File: src/rtl/mul_seq_approx_et.sv
// Sequential shift-add multiplier producing exact and column-truncated products in parallel,
// with error magnitude, threshold flag and a saturating counter of flagged approximate results.
module mul_seq_approx_et #(
    parameter int WIDTH     = 4,
    parameter int DROP_COLS = 2,
    parameter int ET        = 8,
    parameter int CNT_WIDTH = 8
) (
    input  logic                   clk,
    input  logic                   rst,
    input  logic                   in_valid,
    output logic                   in_ready,
    input  logic [WIDTH-1:0]       in_a,
    input  logic [WIDTH-1:0]       in_b,
    input  logic                   approx_en,
    output logic                   out_valid,
    input  logic                   out_ready,
    output logic [2*WIDTH-1:0]     out_prod,
    output logic [2*WIDTH-1:0]     err_mag,
    output logic                   err_flag,
    output logic [CNT_WIDTH-1:0]   err_count
);

    localparam int PW = 2 * WIDTH;
    localparam int KW = (WIDTH > 2) ? $clog2(WIDTH) : 1;
    localparam logic [PW-1:0] KEEP_MASK = {{(PW - DROP_COLS){1'b1}}, {DROP_COLS{1'b0}}};
    localparam logic [PW-1:0] ET_V      = PW'(ET);
    localparam logic [KW-1:0] K_LAST    = KW'(WIDTH - 1);

    typedef enum logic [1:0] {
        IDLE,
        RUN,
        DONE
    } state_t;

    state_t               state_q, state_d;
    logic [WIDTH-1:0]     a_q, a_d;
    logic [WIDTH-1:0]     b_q, b_d;
    logic                 apx_q, apx_d;
    logic [PW-1:0]        accExact_q, accExact_d;
    logic [PW-1:0]        accApx_q, accApx_d;
    logic [KW-1:0]        k_q, k_d;
    logic [CNT_WIDTH-1:0] cnt_q, cnt_d;

    logic [PW-1:0] partial;
    logic [PW-1:0] errRaw;
    logic          flagRaw;

    assign partial = PW'(a_q) << k_q;
    assign errRaw  = accExact_q - accApx_q;
    assign flagRaw = errRaw > ET_V;

    always_ff @(posedge clk or posedge rst) begin
        if (rst) begin
            state_q    <= IDLE;
            a_q        <= '0;
            b_q        <= '0;
            apx_q      <= 1'b0;
            accExact_q <= '0;
            accApx_q   <= '0;
            k_q        <= '0;
            cnt_q      <= '0;
        end else begin
            state_q    <= state_d;
            a_q        <= a_d;
            b_q        <= b_d;
            apx_q      <= apx_d;
            accExact_q <= accExact_d;
            accApx_q   <= accApx_d;
            k_q        <= k_d;
            cnt_q      <= cnt_d;
        end
    end

    always_comb begin
        state_d    = state_q;
        a_d        = a_q;
        b_d        = b_q;
        apx_d      = apx_q;
        accExact_d = accExact_q;
        accApx_d   = accApx_q;
        k_d        = k_q;
        cnt_d      = cnt_q;
        unique case (state_q)
            IDLE: begin
                if (in_valid) begin
                    a_d        = in_a;
                    b_d        = in_b;
                    apx_d      = approx_en;
                    accExact_d = '0;
                    accApx_d   = '0;
                    k_d        = '0;
                    state_d    = RUN;
                end
            end
            RUN: begin
                // Truncation is applied per partial product, so the error accumulates column-wise.
                if (b_q[k_q]) begin
                    accExact_d = accExact_q + partial;
                    accApx_d   = accApx_q + (partial & KEEP_MASK);
                end
                k_d = k_q + 1'b1;
                if (k_q == K_LAST) begin
                    state_d = DONE;
                end
            end
            DONE: begin
                if (out_ready) begin
                    state_d = IDLE;
                    if (flagRaw && apx_q && (cnt_q != {CNT_WIDTH{1'b1}})) begin
                        cnt_d = cnt_q + 1'b1;
                    end
                end
            end
            default: state_d = IDLE;
        endcase
    end

    assign in_ready  = (state_q == IDLE);
    assign out_valid = (state_q == DONE);
    assign out_prod  = (state_q == DONE) ? (apx_q ? accApx_q : accExact_q) : '0;
    assign err_mag   = (state_q == DONE) ? errRaw : '0;
    assign err_flag  = (state_q == DONE) && flagRaw;
    assign err_count = cnt_q;

endmodule

File: config.mk
export PLATFORM = ihp-sg13g2
export DESIGN_NAME = mul_seq_approx_et
export DESIGN_NICKNAME = d
export VERILOG_FILES = /design/src/rtl/mul_seq_approx_et.sv
export SDC_FILE = /design/constraint.sdc
export NUM_CORES = 1
export LEC_CHECK = 0
export BUFFER_PORTS_ARGS = -buffer_cell sg13g2_buf_2
export CORE_MARGIN = 20
export CORE_UTILIZATION = 30
export DETAILED_ROUTE_END_ITERATION = 10
export REMOVE_ABC_BUFFERS = 1
export SLEW_MARGIN = 0
export SYNTH_ARGS = -nofsm -noshare
export SYNTH_HDL_FRONTEND = slang
export SYNTH_SLANG_ARGS = --single-unit
File: constraint.sdc
create_clock -name clk -period 1.85 [get_ports clk]
set_input_delay 0.185 -clock clk [delete_from_list [all_inputs] [get_ports clk]]
set_output_delay 0.185 -clock clk [all_outputs]
set_load 0.05 [all_outputs]
File: ihp-sg13g2_excerpts/config.mk
# Excerpt of ihp-sg13g2/config.mk
# A value set with ?= is a default, which the design's own settings replace.
export DONT_USE_CELLS += \
sg13g2_lgcp_1 \
sg13g2_sighold \
sg13g2_slgcp_1 \
sg13g2_dfrbp_2
export MIN_ROUTING_LAYER    ?= Metal2
export MAX_ROUTING_LAYER    ?= Metal5
File: ihp-sg13g2_excerpts/tech.lef
# Excerpt of ihp-sg13g2/lef/sg13g2_tech.lef
LAYER Metal1
  TYPE ROUTING ;
  DIRECTION HORIZONTAL ;
  PITCH 0.42 ;
  WIDTH 0.16 ;
END Metal1
LAYER Metal2
  TYPE ROUTING ;
  DIRECTION VERTICAL ;
  PITCH 0.48 ;
  WIDTH 0.20 ;
END Metal2
LAYER Metal3
  TYPE ROUTING ;
  DIRECTION HORIZONTAL ;
  PITCH 0.42 ;
  WIDTH 0.20 ;
END Metal3
LAYER Metal4
  TYPE ROUTING ;
  DIRECTION VERTICAL ;
  PITCH 0.48 ;
  WIDTH 0.20 ;
END Metal4
LAYER Metal5
  TYPE ROUTING ;
  DIRECTION HORIZONTAL ;
  PITCH 0.42 ;
  WIDTH 0.20 ;
END Metal5
# Excerpt of ihp-sg13g2/lef/sg13g2_stdcell.lef
SITE CoreSite
  CLASS CORE ;
  SIZE 0.48 BY 3.78 ;
END CoreSite
File: ihp-sg13g2_excerpts/setRC.tcl
# Excerpt of ihp-sg13g2/setRC.tcl
# Resistance in kohm and capacitance in pF, per um of wire. Final timing uses extracted values instead.
set_layer_rc -layer Metal2 -resistance 2.53519E-03 -capacitance 1.69121E-04
set_layer_rc -layer Metal3 -resistance 1.54329E-03 -capacitance 1.82832E-04
set_layer_rc -layer Metal4 -resistance 6.31424E-04 -capacitance 1.66454E-04
set_layer_rc -layer Metal5 -resistance 6.84051E-04 -capacitance 8.57431E-05
set_wire_rc -signal -resistance 2.07259E-03 -capacitance 1.73072E-04
set_wire_rc -clock -resistance 2.48603E-03 -capacitance 1.44812E-04
File: ihp-sg13g2_excerpts/cells.lib
/* Parts of the Liberty data used for synthesis and timing (excerpt, values as in the source). It
   holds, for a selection of cell families, the type with the most instances after synthesis of the
   first run. Some cells of the worst setup path after synthesis of the first run are included. Some
   of that path's arcs have their delay table, with only the index points near the path's slews and
   loads. Where several tables fit an arc's edges, the slowest sets its delay; tables that set no
   delay on this path are left out. The other tables are samples, cut to their first index points.
   Everything else is left out. */
/* ihp-sg13g2/lib/sg13g2_stdcell_typ_1p20V_25C.lib */
library (sg13g2_stdcell_typ_1p20V_25C) {
  delay_model : table_lookup;
  capacitive_load_unit (1,pf);
  leakage_power_unit : "1pW";
  time_unit : "1ns";
  voltage_unit : "1V";
  nom_temperature : 25;
  nom_voltage : 1.2;
  operating_conditions (sg13g2_stdcell_typ_1p20V_25C) {
    process : 1;
    temperature : 25;
    voltage : 1.2;
  }
  lu_table_template (TIMING_DELAY_7x7ds1) {
    variable_1 : input_net_transition;
    variable_2 : total_output_net_capacitance;
  }
  power_lut_template (passive_POWER_7x1ds1) {
    variable_1 : input_transition_time;
  }
  cell (sg13g2_a21oi_2) {
    area : 14.5152;
    pin (Y) {
      direction : "output";
      function : "!((A1*A2)+B1)";
      timing () {
        related_pin : "A2";
        timing_sense : negative_unate;
        timing_type : combinational;
        cell_fall (TIMING_DELAY_7x7ds1) {
          index_1 ("0.0966, 0.174, 0.3294");
          index_2 ("0.001, 0.0468, 0.078");
          values ( \
            "0.0687005, 0.175312, 0.239961", \
            "0.0866366, 0.20758, 0.274904", \
            "0.11129, 0.26087, 0.336004" \
          );
        }
      }
    }
    pin (A1) {
      direction : "input";
      capacitance : 0.00581304;
    }
    pin (A2) {
      direction : "input";
      capacitance : 0.00608028;
    }
    pin (B1) {
      direction : "input";
      capacitance : 0.00564011;
    }
  }
  cell (sg13g2_dfrbpq_1) {
    area : 48.9888;
    cell_leakage_power : 510.516;
    pin (Q) {
      direction : "output";
      function : "IQ";
      timing () {
        related_pin : "CLK";
        timing_sense : non_unate;
        timing_type : rising_edge;
        cell_fall (TIMING_DELAY_7x7ds1) {
          index_1 ("0.0186, 0.0966");
          index_2 ("0.0234, 0.039");
          values ( \
            "0.209118, 0.243731", \
            "0.246853, 0.281603" \
          );
        }
      }
    }
    pin (CLK) {
      direction : "input";
      capacitance : 0.00276968;
      internal_power () {
        rise_power (passive_POWER_7x1ds1) {
          index_1 ("0.0186, 0.0966, 0.174");
          values ( \
            "0.0110468, 0.0106605, 0.0106869" \
          );
        }
      }
    }
    pin (D) {
      direction : "input";
      capacitance : 0.00141962;
    }
    pin (RESET_B) {
      direction : "input";
      capacitance : 0.00508666;
    }
    ff (IQ,IQN) {
      clear : "RESET_B'";
      clocked_on : "CLK";
      next_state : "D";
    }
  }
  cell (sg13g2_inv_1) {
    area : 5.4432;
    cell_leakage_power : 63.0032;
    pin (Y) {
      direction : "output";
      function : "!(A)";
    }
    pin (A) {
      direction : "input";
      capacitance : 0.00286745;
    }
  }
  cell (sg13g2_mux2_1) {
    area : 18.144;
    pin (X) {
      direction : "output";
      function : "(!S*A0)+(S*A1)";
      timing () {
        related_pin : "S";
        timing_sense : negative_unate;
        timing_type : combinational;
        when : "(A0 * !A1)";
        cell_fall (TIMING_DELAY_7x7ds1) {
          index_1 ("0.0966, 0.174");
          index_2 ("0.001, 0.0234, 0.039");
          values ( \
            "0.171992, 0.237997, 0.274246", \
            "0.193266, 0.259153, 0.295551" \
          );
        }
      }
    }
    pin (A0) {
      direction : "input";
      capacitance : 0.00278055;
    }
    pin (A1) {
      direction : "input";
      capacitance : 0.00288461;
    }
    pin (S) {
      direction : "input";
      capacitance : 0.00505031;
    }
  }
  cell (sg13g2_nand2_1) {
    area : 7.2576;
    cell_leakage_power : 81.2456;
    pin (Y) {
      direction : "output";
      function : "!(A*B)";
    }
    pin (A) {
      direction : "input";
      capacitance : 0.00288593;
    }
    pin (B) {
      direction : "input";
      capacitance : 0.00297812;
    }
  }
  cell (sg13g2_nor2_1) {
    area : 7.2576;
    cell_leakage_power : 82.9235;
    pin (Y) {
      direction : "output";
      function : "!(A+B)";
    }
    pin (A) {
      direction : "input";
      capacitance : 0.00304068;
    }
    pin (B) {
      direction : "input";
      capacitance : 0.00291906;
    }
  }
  cell (sg13g2_nor4_2) {
    area : 21.7728;
    pin (Y) {
      direction : "output";
      function : "!(A+B+C+D)";
      timing () {
        related_pin : "C";
        timing_sense : negative_unate;
        timing_type : combinational;
        cell_rise (TIMING_DELAY_7x7ds1) {
          index_1 ("0.0966, 0.174");
          index_2 ("0.001, 0.0468, 0.078");
          values ( \
            "0.115165, 0.392629, 0.577629", \
            "0.13108, 0.416917, 0.602156" \
          );
        }
        cell_fall (TIMING_DELAY_7x7ds1) {
          index_1 ("0.3294, 0.6408, 1.263");
          index_2 ("0.001, 0.0468");
          values ( \
            "0.0937531, 0.218597", \
            "0.120818, 0.298236", \
            "0.151237, 0.408192" \
          );
        }
      }
    }
    pin (A) {
      direction : "input";
      capacitance : 0.00575888;
    }
    pin (B) {
      direction : "input";
      capacitance : 0.00571716;
    }
    pin (C) {
      direction : "input";
      capacitance : 0.00567206;
    }
    pin (D) {
      direction : "input";
      capacitance : 0.00553397;
    }
  }
  cell (sg13g2_o21ai_1) {
    area : 9.072;
    cell_leakage_power : 126.64;
    pin (Y) {
      direction : "output";
      function : "!((A1+A2)*B1)";
    }
    pin (A1) {
      direction : "input";
      capacitance : 0.00337155;
    }
    pin (A2) {
      direction : "input";
      capacitance : 0.0033406;
    }
    pin (B1) {
      direction : "input";
      capacitance : 0.00320963;
    }
  }
  cell (sg13g2_xnor2_1) {
    area : 14.5152;
    pin (Y) {
      direction : "output";
      function : "!(A^B)";
      timing () {
        related_pin : "A";
        timing_sense : positive_unate;
        timing_type : combinational;
        when : "B";
        cell_fall (TIMING_DELAY_7x7ds1) {
          index_1 ("0.0186, 0.0966, 0.174");
          index_2 ("0.001, 0.0234");
          values ( \
            "0.071193, 0.16795", \
            "0.106734, 0.203694", \
            "0.130174, 0.227612" \
          );
        }
      }
    }
    pin (A) {
      direction : "input";
      capacitance : 0.00562179;
    }
    pin (B) {
      direction : "input";
      capacitance : 0.00508831;
    }
  }
}
The excerpt's cells in the synthesized netlist of the first run
{ "synth_cells_by_type": {"columns": ["cell", "n", "total_area_um2"], "rows": [
  ["nand2_1", 36, 261.3],
  ["dfrbpq_1", 35, 1714.6],
  ["o21ai_1", 30, 272.2],
  ["nor2_1", 23, 166.9],
  ["inv_1", 19, 103.4],
  ["mux2_1", 14, 254.0],
  ["xnor2_1", 12, 174.2],
  ["nor4_2", 2, 43.5],
  ["a21oi_2", 2, 29.0],
  ["other types (29)", 159, 1828.6],
  ["all cells", 332, 4847.7]
]} }

Cell delays on the worst setup path before layout of the first run
Ideal clock, no wire load.
{ "synth_path_start": {"path_kind": "reg-to-reg", "launch_clock_arrival_ns": 0.0000} }
{ "synth_arcs": {"columns": ["cell", "pins", "edges", "input_slew_ns", "fanout", "load_pF", "cell_delay_ns", "t_out_ns"], "rows": [
  ["dfrbpq_1", "CLK -> Q", "rise -> fall", 0.0000, 7, 0.0235, 0.2004, 0.2004],
  ["nor2b_2", "B_N -> Y", "fall -> fall", 0.0791, 3, 0.0094, 0.1096, 0.3101],
  ["a221oi_1", "B1 -> Y", "fall -> rise", 0.0396, 1, 0.0062, 0.1492, 0.4592],
  ["a21oi_2", "A2 -> Y", "rise -> fall", 0.1459, 3, 0.0116, 0.1069, 0.5662],
  ["xnor2_1", "A -> Y", "fall -> fall", 0.0664, 1, 0.0028, 0.1010, 0.6671],
  ["nor2_1", "B -> Y", "fall -> rise", 0.0430, 2, 0.0557, 0.3651, 1.0322],
  ["nor4_2", "C -> Y", "rise -> fall", 0.4673, 9, 0.0298, 0.1990, 1.2312],
  ["nor4_2", "C -> Y", "fall -> rise", 0.1436, 1, 0.0051, 0.1501, 1.3813],
  ["mux2_1", "S -> X", "rise -> fall", 0.1164, 1, 0.0014, 0.1787, 1.5600]
]} }
{ "synth_capture": {"t_arrival_ns": 1.5600, "required_ns": 1.7262, "slack_ns": 0.1662} }

==> results of run 1 <==
[Yosys cell counts (5+ instances only)]
library cell	count
xnor2_1	12
dfrbpq_1	35
buf_1	7
mux2_1	14
nand2_1	36
nand2b_1	14
xor2_1	7
nor4_1	7
nor2_1	23
a221oi_1	5
nor3_1	13
o21ai_1	30
nand3_1	20
and2_1	10
a21oi_1	15
buf_8	8
a22oi_1	9
nor2b_1	11
inv_1	19
[kinds of logic (layout without fill, tap and decap cells)]
logic type	after synthesis	count (layout)	synth area share
AO/OA/AOI/OAI	66	66	0.139
flip-flops	35	35	0.354
buffers and inverters	37	104	0.0797
XOR/XNOR	19	19	0.0569
multiplexers	19	19	0.0805
AND/OR/NAND/NOR	156	156	0.290
[per-layer routing]
| metal | vias to the layer above | GRT usage | share of wire |
|---|---|---|---|
| Metal3 | 66 | 0.0794 | 0.47 |
| Metal5 | - | 0 | 0 |
| Metal4 | 0 | 0 | 0.029 |
| Metal2 | 1142 | 0.110 | 0.50 |
| Metal1 | 1318 | - | - |
[metrics by stage]
| stage | total power (W) | setup WS, ns | utilization | instances |
|---|---|---|---|---|
| final | 0.00419 | 0.129 | 0.349 | 399 |
| after detailed placement | 0.00379 | 0.126 | 0.336 | 381 |
| after global routing | 0.00447 | 0.00188 | 0.349 | 399 |
| after global placement | 0.00375 | 0.153 | 0.336 | 381 |
| after floorplan | 0.00322 | 0.112 | - | 316 |
| after CTS | 0.00418 | 0.0856 | 0.347 | 396 |
[power by group through the flow]
| stage | sequential, W | clock [W] | combinational (W) |
|---|---|---|---|
| after floorplan | 0.00170 | 0 | 0.00152 |
| after global placement | 0.00168 | 0 | 0.00207 |
| after detailed placement | 0.00169 | 0 | 0.00211 |
| after CTS | 0.00168 | 0.000381 | 0.00212 |
| after global routing | 0.00171 | 0.000415 | 0.00235 |
| final | 0.00167 | 0.000368 | 0.00215 |
[timing repair]
action	4_1_cts	5_1_grt
cloned	0	0
pin swaps	1	2
endpoints found under the setup margin	1	4
setup buffers	1	3
resized for setup	0	3
[area by class of cell]
cell class,count,share of cell area
Sequential cell,35,0.322
Timing Repair Buffer,69,0.111
Clock buffer,9,0.0244
Inverter,21,0.0248
Clock inverter,5,0.00509
Multi-Input combinational cell,260,0.514
[critical path, delay by kind of cell (launching register included)]
kind	cells	cell delay, ns
compound gates	3	0.43
buf+inv	2	0.20
flops	1	0.20
simple gates	3	0.48
[worst min path at each step]
stage            startpoint            to  slack, ns
6_report          out_ready    state_q[1]       0.14
3_5_place_dp   err_count[2]  err_count[2]       0.29
2_1_floorplan     out_ready    state_q[1]       0.27
4_1_cts             in_a[2]        a_q[2]       0.13
5_1_grt             in_a[2]        a_q[2]       0.11
3_3_place_gp   err_count[5]  err_count[5]       0.28
[flip-flops by register name, summed over array words and instances, names as in the netlist]
register / count
b_q: 4
k_q: 2
a_q: 4
state_q: 2
accExact_q: 8
err_count: 8
accApx_q: 6
apx_q: 1
==> flow_metrics.py, run 1 <==
metrics = {
    "outcome": {
        "status": "finished clean",
    },
    "yosys": {
        "ys_types": 38,
        "syn_area_mm2": 0.00485,
        "synth_area_leader_cell": "dfrbpq_1",
        "yosysTopAreaCellShare": 0.354,
        "yosys-top-cells-area": "dfrbpq_1 (35%), o21ai_1 (5.6%), nand2_1 (5.4%), mux2_1 (5.2%), buf_8 (3.9%)",
        "postSynthAreaPerCell_um2": 14.6,
        "synth_cells": 332,
        "ys_ff_latch": 35,
        "ys_warn_count": 1,
        "ys.flop_type": "dfrbpq_1",
        "ys_seq_area_frac": 0.354,
    },
    "layout": {
        "fin_nets": 409,
        "layout_commonest_cell": "buf_2",
        "drive_gt1_frac": 0.168,
        "layout_common_cells": "buf_2 (41), nand2_1 (36), dfrbpq_1 (32)",
        "area_growth_pct": 10.3,
        "n_antenna_cell": 0,
        "nFillCells": 1030,
        "fin_area_mm2": 0.00535,
        "ff_latch_area_mm2": 0.00172,
        "multi_input_area_mm2": 0.00275,
    },
    "drt": {
        "wl_metal2_um": 4780,
        "routedWlPerCell_um": 24.0,
        "drc": 0,
        "ant_nets": 0,
        "drt-initial-drc-count": 112,
        "via_per_inst": 6.33,
        "wirelength_um": 9590,
        "vias": 2526,
        "drt_pre_antenna_iters": 4,
        "metal4WireLength_um": 281,
        "dr_wl_metal3_um": 4530,
    },
    "job": {
        "cap_violations": 0,
    },
    "pwr": {
        "switching_share": 0.396,
        "pwr-share-seq": 0.399,
        "ir_worst_vdd_mv": 12.5,
        "switching_power_w": 0.00166,
        "clockPowerShare": 0.088,
        "power_frac_comb": 0.513,
        "p_per_area_mw_per_mm2": 784,
        "p_leak_nw": 643,
        "p_int_w": 0.00253,
    },
    "timing": {
        "setup-tns-final_ns": 0,
        "slew_headroom": 0.894,
        "min_period_ns": 1.72,
        "worst_pin_slew_ns": 0.266,
        "rsz0062_at_grt": "false",
        "fanout_violations": 0,
        "max_freq_ghz": 0.581,
        "drv_slew": 0,
        "whs_ns": 0.140,
        "setup_viol": 0,
        "final-hold-violation-count": 0,
        "period_share": 0.930,
        "clock_skew_ns": 0.00918,
    },
    "global_route": {
        "grt_max_degree": 9,
        "overflow": 0,
        "grt_use_total": 0.0465,
        "grt_pass1_vias": 2499,
        "grt_pass1_wl_um": 15300,
        "antenna_found_initial": 0,
    },
    "critical_path": {
        "cpMaxStageDelayCell": "nor4_2",
        "cp_max_fo": 5,
        "arrival_ns": 1.54,
        "critPathCaptureType": "output port",
        "startpoint_type": "flop",
        "crit_path_start": "accExact_q[2]",
        "critical-path-max-stage-delay_ns": 0.21,
        "path_cells": "nand2b_2 -> o21ai_1 -> a21o_2 -> a21o_1 -> nand3_1 -> nor4_2 -> inv_1 -> buf_2",
        "r2r_end": "accApx_q[7]",
        "r2r-start": "k_q[0]",
        "endpoint": "err_flag",
        "r2r_cells": 9,
        "r2r_slack_ns": 0.17,
        "path_class": "flop to output port",
        "required_ns": 1.66,
    },
    "die": {
        "die_h_um": 167,
        "rows": 32,
        "initial_core_util": 0.316,
        "dieArea_mm2": 0.0279,
        "die_w_um": 167,
        "core-area_mm2": 0.0153,
        "tapCellCount": 0,
        "ioPinCount": 40,
    },
    "clock_network": {
        "tritoncts": "built",
        "clk_pin_slew_ns": 0.04,
        "cts_sinks": 35,
        "cts_hold_buf": 0,
        "cts_buffers": 9,
        "clockBufferDepth": 2,
        "cts-root-buf": "buf_4",
        "htreeDepth": 3,
        "clock_latency_ns": 0.23,
    },
    "hold_path": {
        "hold_class": "input pin to flop",
        "holdPathStages": 2,
    },
    "placement": {
        "placedInstanceArea_mm2": 0.00515,
        "io_buffers": 39,
        "gp_congestion": 0.499,
        "hpwl_um": 7670,
    },
}
No activity file was read; power rests on OpenSTA's default activity.
==> inputs of run 2 (changes only) <==
- SETUP_SLACK_MARGIN: unset -> 0.5
==> run 2 against run 1 <==
Compared with the run above:
- non-clock buffer count up 55
- sequential cell count unchanged
- clock-buffer cell count unchanged
- sequential share of layout area down 3.9 points
- largest cell class unchanged
- largest power group unchanged
==> flow_metrics.py, run 2 (synthesis results as in run 1) <==
metrics = {
    "critical_path": {
        "cp_common_cell": "a21oi_2",
        "critPathCaptureType": "output port",
        "arrival_ns": 1.39,
        "critical-path-max-stage-delay_ns": 0.20,
        "path_cells": "nor2b_2 -> a221oi_1 -> a21oi_2 -> o21ai_1 -> a21oi_2 -> nor4_2 -> inv_1 -> buf_4",
        "cpMaxStageDelayCell": "dfrbpq_2",
        "path_class": "flop to output port",
        "cp_max_fo": 5,
        "startpoint_type": "flop",
        "required_ns": 1.66,
    },
    "global_route": {
        "grt_use_total": 0.0514,
        "grt_max_degree": 9,
        "antenna_found_initial": 0,
        "grt_pass1_wl_um": 16800,
        "overflow": 0,
        "grt_pass1_vias": 2696,
    },
    "pwr": {
        "ir_worst_vdd_mv": 13.7,
        "p_leak_nw": 608,
        "p_per_area_mw_per_mm2": 793,
    },
    "clock_network": {
        "clock_latency_ns": 0.23,
        "tritoncts": "built",
        "cts_sinks": 35,
        "clk_pin_slew_ns": 0.05,
        "cts_hold_buf": 0,
        "htreeDepth": 3,
        "cts-root-buf": "buf_4",
        "cts_buffers": 9,
        "clockBufferDepth": 2,
    },
    "layout": {
        "fin_nets": 464,
        "layout_common_cells": "buf_1 (62), buf_2 (49), o21ai_1 (30)",
        "area_growth_pct": 26.5,
        "n_antenna_cell": 0,
        "layout_commonest_cell": "buf_1",
        "utilization": 0.400,
        "drive_gt1_frac": 0.273,
    },
    "placement": {
        "gp_congestion": 0.499,
        "hpwl_um": 7670,
        "io_buffers": 39,
    },
    "drt": {
        "drt_pre_antenna_iters": 4,
        "vias": 2790,
        "wirelength_um": 10800,
        "ant_nets": 0,
        "via_per_inst": 6.15,
        "drc": 0,
        "drt-initial-drc-count": 132,
        "routedWlPerCell_um": 23.7,
    },
    "timing": {
        "setup-tns-final_ns": 0,
        "fanout_violations": 0,
        "period_share": 0.853,
        "whs_ns": 0.141,
        "slew_headroom": 0.869,
        "worst_pin_slew_ns": 0.328,
        "clock_skew_ns": 0.00913,
        "max_freq_ghz": 0.634,
        "setup_viol": 0,
        "rsz0062_at_grt": "true",
        "min_period_ns": 1.58,
        "final-hold-violation-count": 0,
        "drv_slew": 0,
    },
    "die": {
        "tapCellCount": 0,
        "core-area_mm2": 0.0153,
        "rows": 32,
        "dieArea_mm2": 0.0279,
        "die_h_um": 167,
        "ioPinCount": 40,
        "initial_core_util": 0.316,
        "die_w_um": 167,
    },
    "hold_path": {
        "hold_class": "input pin to flop",
    },
    "job": {
        "cap_violations": 0,
    },
    "outcome": {
        "status": "finished clean",
    },
}
run 2: cell types whose count changed in the layout (fill, tap and decap cells not counted), sizes merged:
| cell | before | now |
|---|---|---|
| buf | 78 | 133 |
run 2: power breakdown:
group          switching [W]  internal, W  total [W]
Clock               0.000183     0.000186   0.000370
Combinational        0.00150      0.00133    0.00283
Sequential          0.000214      0.00145    0.00166
run 2: final cells by class:
type                            instances  area (um^2)
Clock buffer                            9          131
Sequential cell                        35         1730
Clock inverter                          5         27.2
Timing Repair Buffer                  124         1210
Inverter                               21          134
Multi-Input combinational cell        260         2890
Fill cell                             981         9200
run 2: routing by layer:
| layer | track usage | routed length [um] | vias up |
|---|---|---|---|
| Metal2 | 0.130 | 5690 | 1271 |
| Metal3 | 0.0810 | 4680 | 90 |
| Metal5 | 0 | 0 | - |
| Metal4 | 0.000160 | 410 | 0 |
| Metal1 | - | - | 1429 |
run 2: worst max-delay path, delay by kind of cell (launching register included):
family / cells / cell delay, ns
AOI/OAI and AO/OA: 4 / 0.52
and+or+nand+nor: 2 / 0.28
DFF: 1 / 0.20
buffers and inverters: 2 / 0.17
run 2: what timing repair did:
| item | 4_1_cts | 5_1_grt |
|---|---|---|
| pin swaps | 36 | 30 |
| setup endpoints to repair | 30 | 29 |
| cloned | 0 | 0 |
| gates resized for setup | 52 | 27 |
| setup buffers | 46 | 13 |
run 2: final timing paths:
check | startpoint | end | slack (ns) | depth (start not counted)
worst min-delay path | in_a[2] | a_q[2] | 0.14 | 2
worst min register to register | err_count[2] | err_count[2] | 0.30 | 1
min in group asynchronous | rst | k_q[0] | 0.33 | 2
worst max-delay path | accApx_q[2] | err_flag | 0.27 | 8
max in group asynchronous | rst | accApx_q[3] | 1.13 | 4
worst max register to register | accApx_q[2] | err_count[1] | 0.27 | 11
run 2: per-stage QoR:
step / setup WS, ns / std cells / area (um^2) / total power (W)
global placement: 0.153 / 381 / 5150 / 0.00375
finish: 0.273 / 454 / 6130 / 0.00486
floorplan: 0.112 / 316 / 4590 / 0.00322
global route: 0.141 / 454 / 6130 / 0.00515
CTS: 0.219 / 441 / 5920 / 0.00461
detailed placement: 0.126 / 381 / 5150 / 0.00379
==> inputs of run 3 (changes only) <==
- SETUP_SLACK_MARGIN: 0.5 -> 0.15
- clock period: 1.85 -> 1.3 ns (I/O delays scaled with it)
==> run 3 against run 2 <==
Compared with the run above:
- the flow now finishes with violations (negative setup slack)
- utilization rose by 6.0 points
- worst setup slack lost 0.57 ns
- highest routed layer is now Metal5
- hold slack worse by 0.076 ns
- sequential power up 38%
- clock-buffer cell count unchanged
- critical path depth increased by 5
- global-route usage increased by 0.20 points
- first-iteration DRC count is 0.76% lower
- critical endpoint is now accApx_q[4]
- critical path type is now flop to flop
- clock power increased by 41%
==> flow_metrics.py, run 3 (synthesis results as in run 1) <==
metrics = {
    "critical_path": {
        "critical-path-max-stage-delay_ns": 0.22,
        "critPathTopFamily": "buffers and inverters",
        "cpMaxStageDelayCell": "dfrbpq_2",
        "critPathCaptureType": "flop",
        "cp_max_fo": 3,
        "path_class": "flop to flop",
        "r2r_cells": 13,
        "cp_common_cell": "buf_1",
        "path_cells": "mux2_2 -> a221oi_1 -> buf_2 -> buf_1 -> buf_1 -> buf_1 -> buf_1 -> buf_1 -> nand2b_1 -> xnor2_1 -> o21ai_1 -> a22oi_1 -> inv_1",
        "cp_num_buf_inv": 7,
        "r2r-start": "k_q[0]",
        "r2r_slack_ns": -0.30,
        "startpoint_type": "flop",
        "r2r_end": "accApx_q[4]",
        "arrival_ns": 1.71,
        "required_ns": 1.41,
    },
    "timing": {
        "rsz0062_at_grt": "true",
        "drv_slew": 0,
        "fanout_violations": 0,
        "whs_ns": 0.0643,
        "min_period_ns": 1.60,
        "worst_pin_slew_ns": 0.248,
        "period_share": 1.23,
        "slew_headroom": 0.901,
        "final-hold-violation-count": 0,
        "clock_skew_ns": 0.00279,
        "fin_ws_ns": -0.301,
        "setup_viol": 24,
        "setup-tns-final_ns": -4.39,
        "max_freq_ghz": 0.624,
    },
    "pwr": {
        "p_int_w": 0.00493,
        "switching_power_w": 0.00297,
        "power_frac_comb": 0.644,
        "p_leak_nw": 563,
        "clockPowerShare": 0.066,
        "p_per_area_mw_per_mm2": 1120,
        "pwr-share-seq": 0.290,
        "switching_share": 0.376,
        "ir_worst_vdd_mv": 19.3,
    },
    "clock_network": {
        "clk_pin_slew_ns": 0.04,
        "clockBufferDepth": 2,
        "cts-root-buf": "buf_4",
        "tritoncts": "built",
        "clock_latency_ns": 0.22,
        "cts_buffers": 9,
        "htreeDepth": 3,
        "cts_sinks": 35,
    },
    "hold_path": {
        "worstHoldStart": "out_ready",
        "hold_class": "input pin to flop",
        "holdPathStages": 2,
        "hold_end": "state_q[1]",
    },
    "global_route": {
        "overflow": 0,
        "grt_pass1_vias": 2885,
        "grt_use_total": 0.0533,
        "grt_pass1_wl_um": 17700,
        "grt_max_degree": 9,
        "antenna_found_initial": 0,
    },
    "placement": {
        "io_buffers": 39,
        "placedInstanceArea_mm2": 0.00595,
        "place_inst": 479,
        "hpwl_um": 8470,
        "gp_congestion": 0.500,
    },
    "layout": {
        "fin_nets": 537,
        "multi_input_area_mm2": 0.00296,
        "drive_gt1_frac": 0.283,
        "instances_no_fill": 527,
        "area_growth_pct": 45.5,
        "nFillCells": 950,
        "ff_latch_area_mm2": 0.00173,
        "n_antenna_cell": 0,
        "layout_common_cells": "buf_1 (117), buf_2 (48), o21ai_1 (30)",
        "layout_commonest_cell": "buf_1",
        "fin_area_mm2": 0.00706,
    },
    "die": {
        "dieArea_mm2": 0.0279,
        "initial_core_util": 0.316,
        "ioPinCount": 40,
        "tapCellCount": 0,
        "core-area_mm2": 0.0153,
        "die_h_um": 167,
        "die_w_um": 167,
        "rows": 32,
    },
    "drt": {
        "drc": 0,
        "ant_nets": 0,
        "wirelength_um": 11400,
        "drt_pre_antenna_iters": 5,
        "drt-initial-drc-count": 131,
        "routedWlPerCell_um": 21.6,
        "vias": 2968,
        "via_per_inst": 5.63,
    },
    "outcome": {
        "status": "finished with violations",
        "failed_checks": "negative setup slack",
    },
    "job": {
        "cap_violations": 0,
    },
}
-- run 3: changes by cell type in the layout (fill, tap and decap cells not counted), sizes merged --
cell / before / now
buf: 133 / 206
-- run 3: what timing repair did --
| action | CTS | global route |
|---|---|---|
| endpoints found under the setup margin | 37 | 45 |
| setup buffers | 21 | 13 |
| hold buffers | 0 | 0 |
| pin swaps | 28 | 25 |
| gates resized for setup | 85 | 31 |
-- run 3: final cells by class --
| type | count | share of cell area |
|---|---|---|
| multi-input cells | 260 | 0.419 |
| repair buffers | 197 | 0.291 |
| flip-flops and latches | 35 | 0.245 |
| inverters | 21 | 0.0221 |
| clock buffers | 9 | 0.0185 |
| clock inverters | 5 | 0.00386 |
-- run 3: per-layer routing --
layer	routed length (um)	vias up	global-route usage	part of all wire
Metal5	35	-	0	0.0031
Metal1	-	1579	-	-
Metal2	6380	1303	0.139	0.56
Metal3	4550	84	0.0812	0.40
Metal4	435	2	0	0.038
-- run 3: worst max-delay path by stage --
stage	startpoint	to	slack (ns)	cells past startpoint
after floorplan	accExact_q[4]	err_count[6]	-0.44	8
after global placement	k_q[0]	accExact_q[5]	-0.23	11
after detailed placement	k_q[0]	accApx_q[7]	-0.25	9
after CTS	accApx_q[2]	err_flag	-0.34	10
after global routing	accApx_q[2]	err_flag	-0.44	10
final	k_q[0]	accApx_q[4]	-0.30	13
-- run 3: metrics by stage --
stage | setup WS, ns | total power [W] | util
CTS | -0.338 | 0.00745 | 0.442
detailed placement | -0.252 | 0.00615 | 0.388
floorplan | -0.438 | 0.00459 | -
global route | -0.442 | 0.00841 | 0.460
global placement | -0.228 | 0.00605 | 0.388
finish | -0.301 | 0.00790 | 0.460
-- run 3: power by group through the flow --
| stage | logic, W | registers, W | clock network, W |
|---|---|---|---|
| after floorplan | 0.00216 | 0.00243 | 0 |
| after global placement | 0.00377 | 0.00228 | 0 |
| after detailed placement | 0.00387 | 0.00229 | 0 |
| after CTS | 0.00463 | 0.00229 | 0.000530 |
| after global routing | 0.00549 | 0.00234 | 0.000574 |
| final | 0.00508 | 0.00229 | 0.000522 |
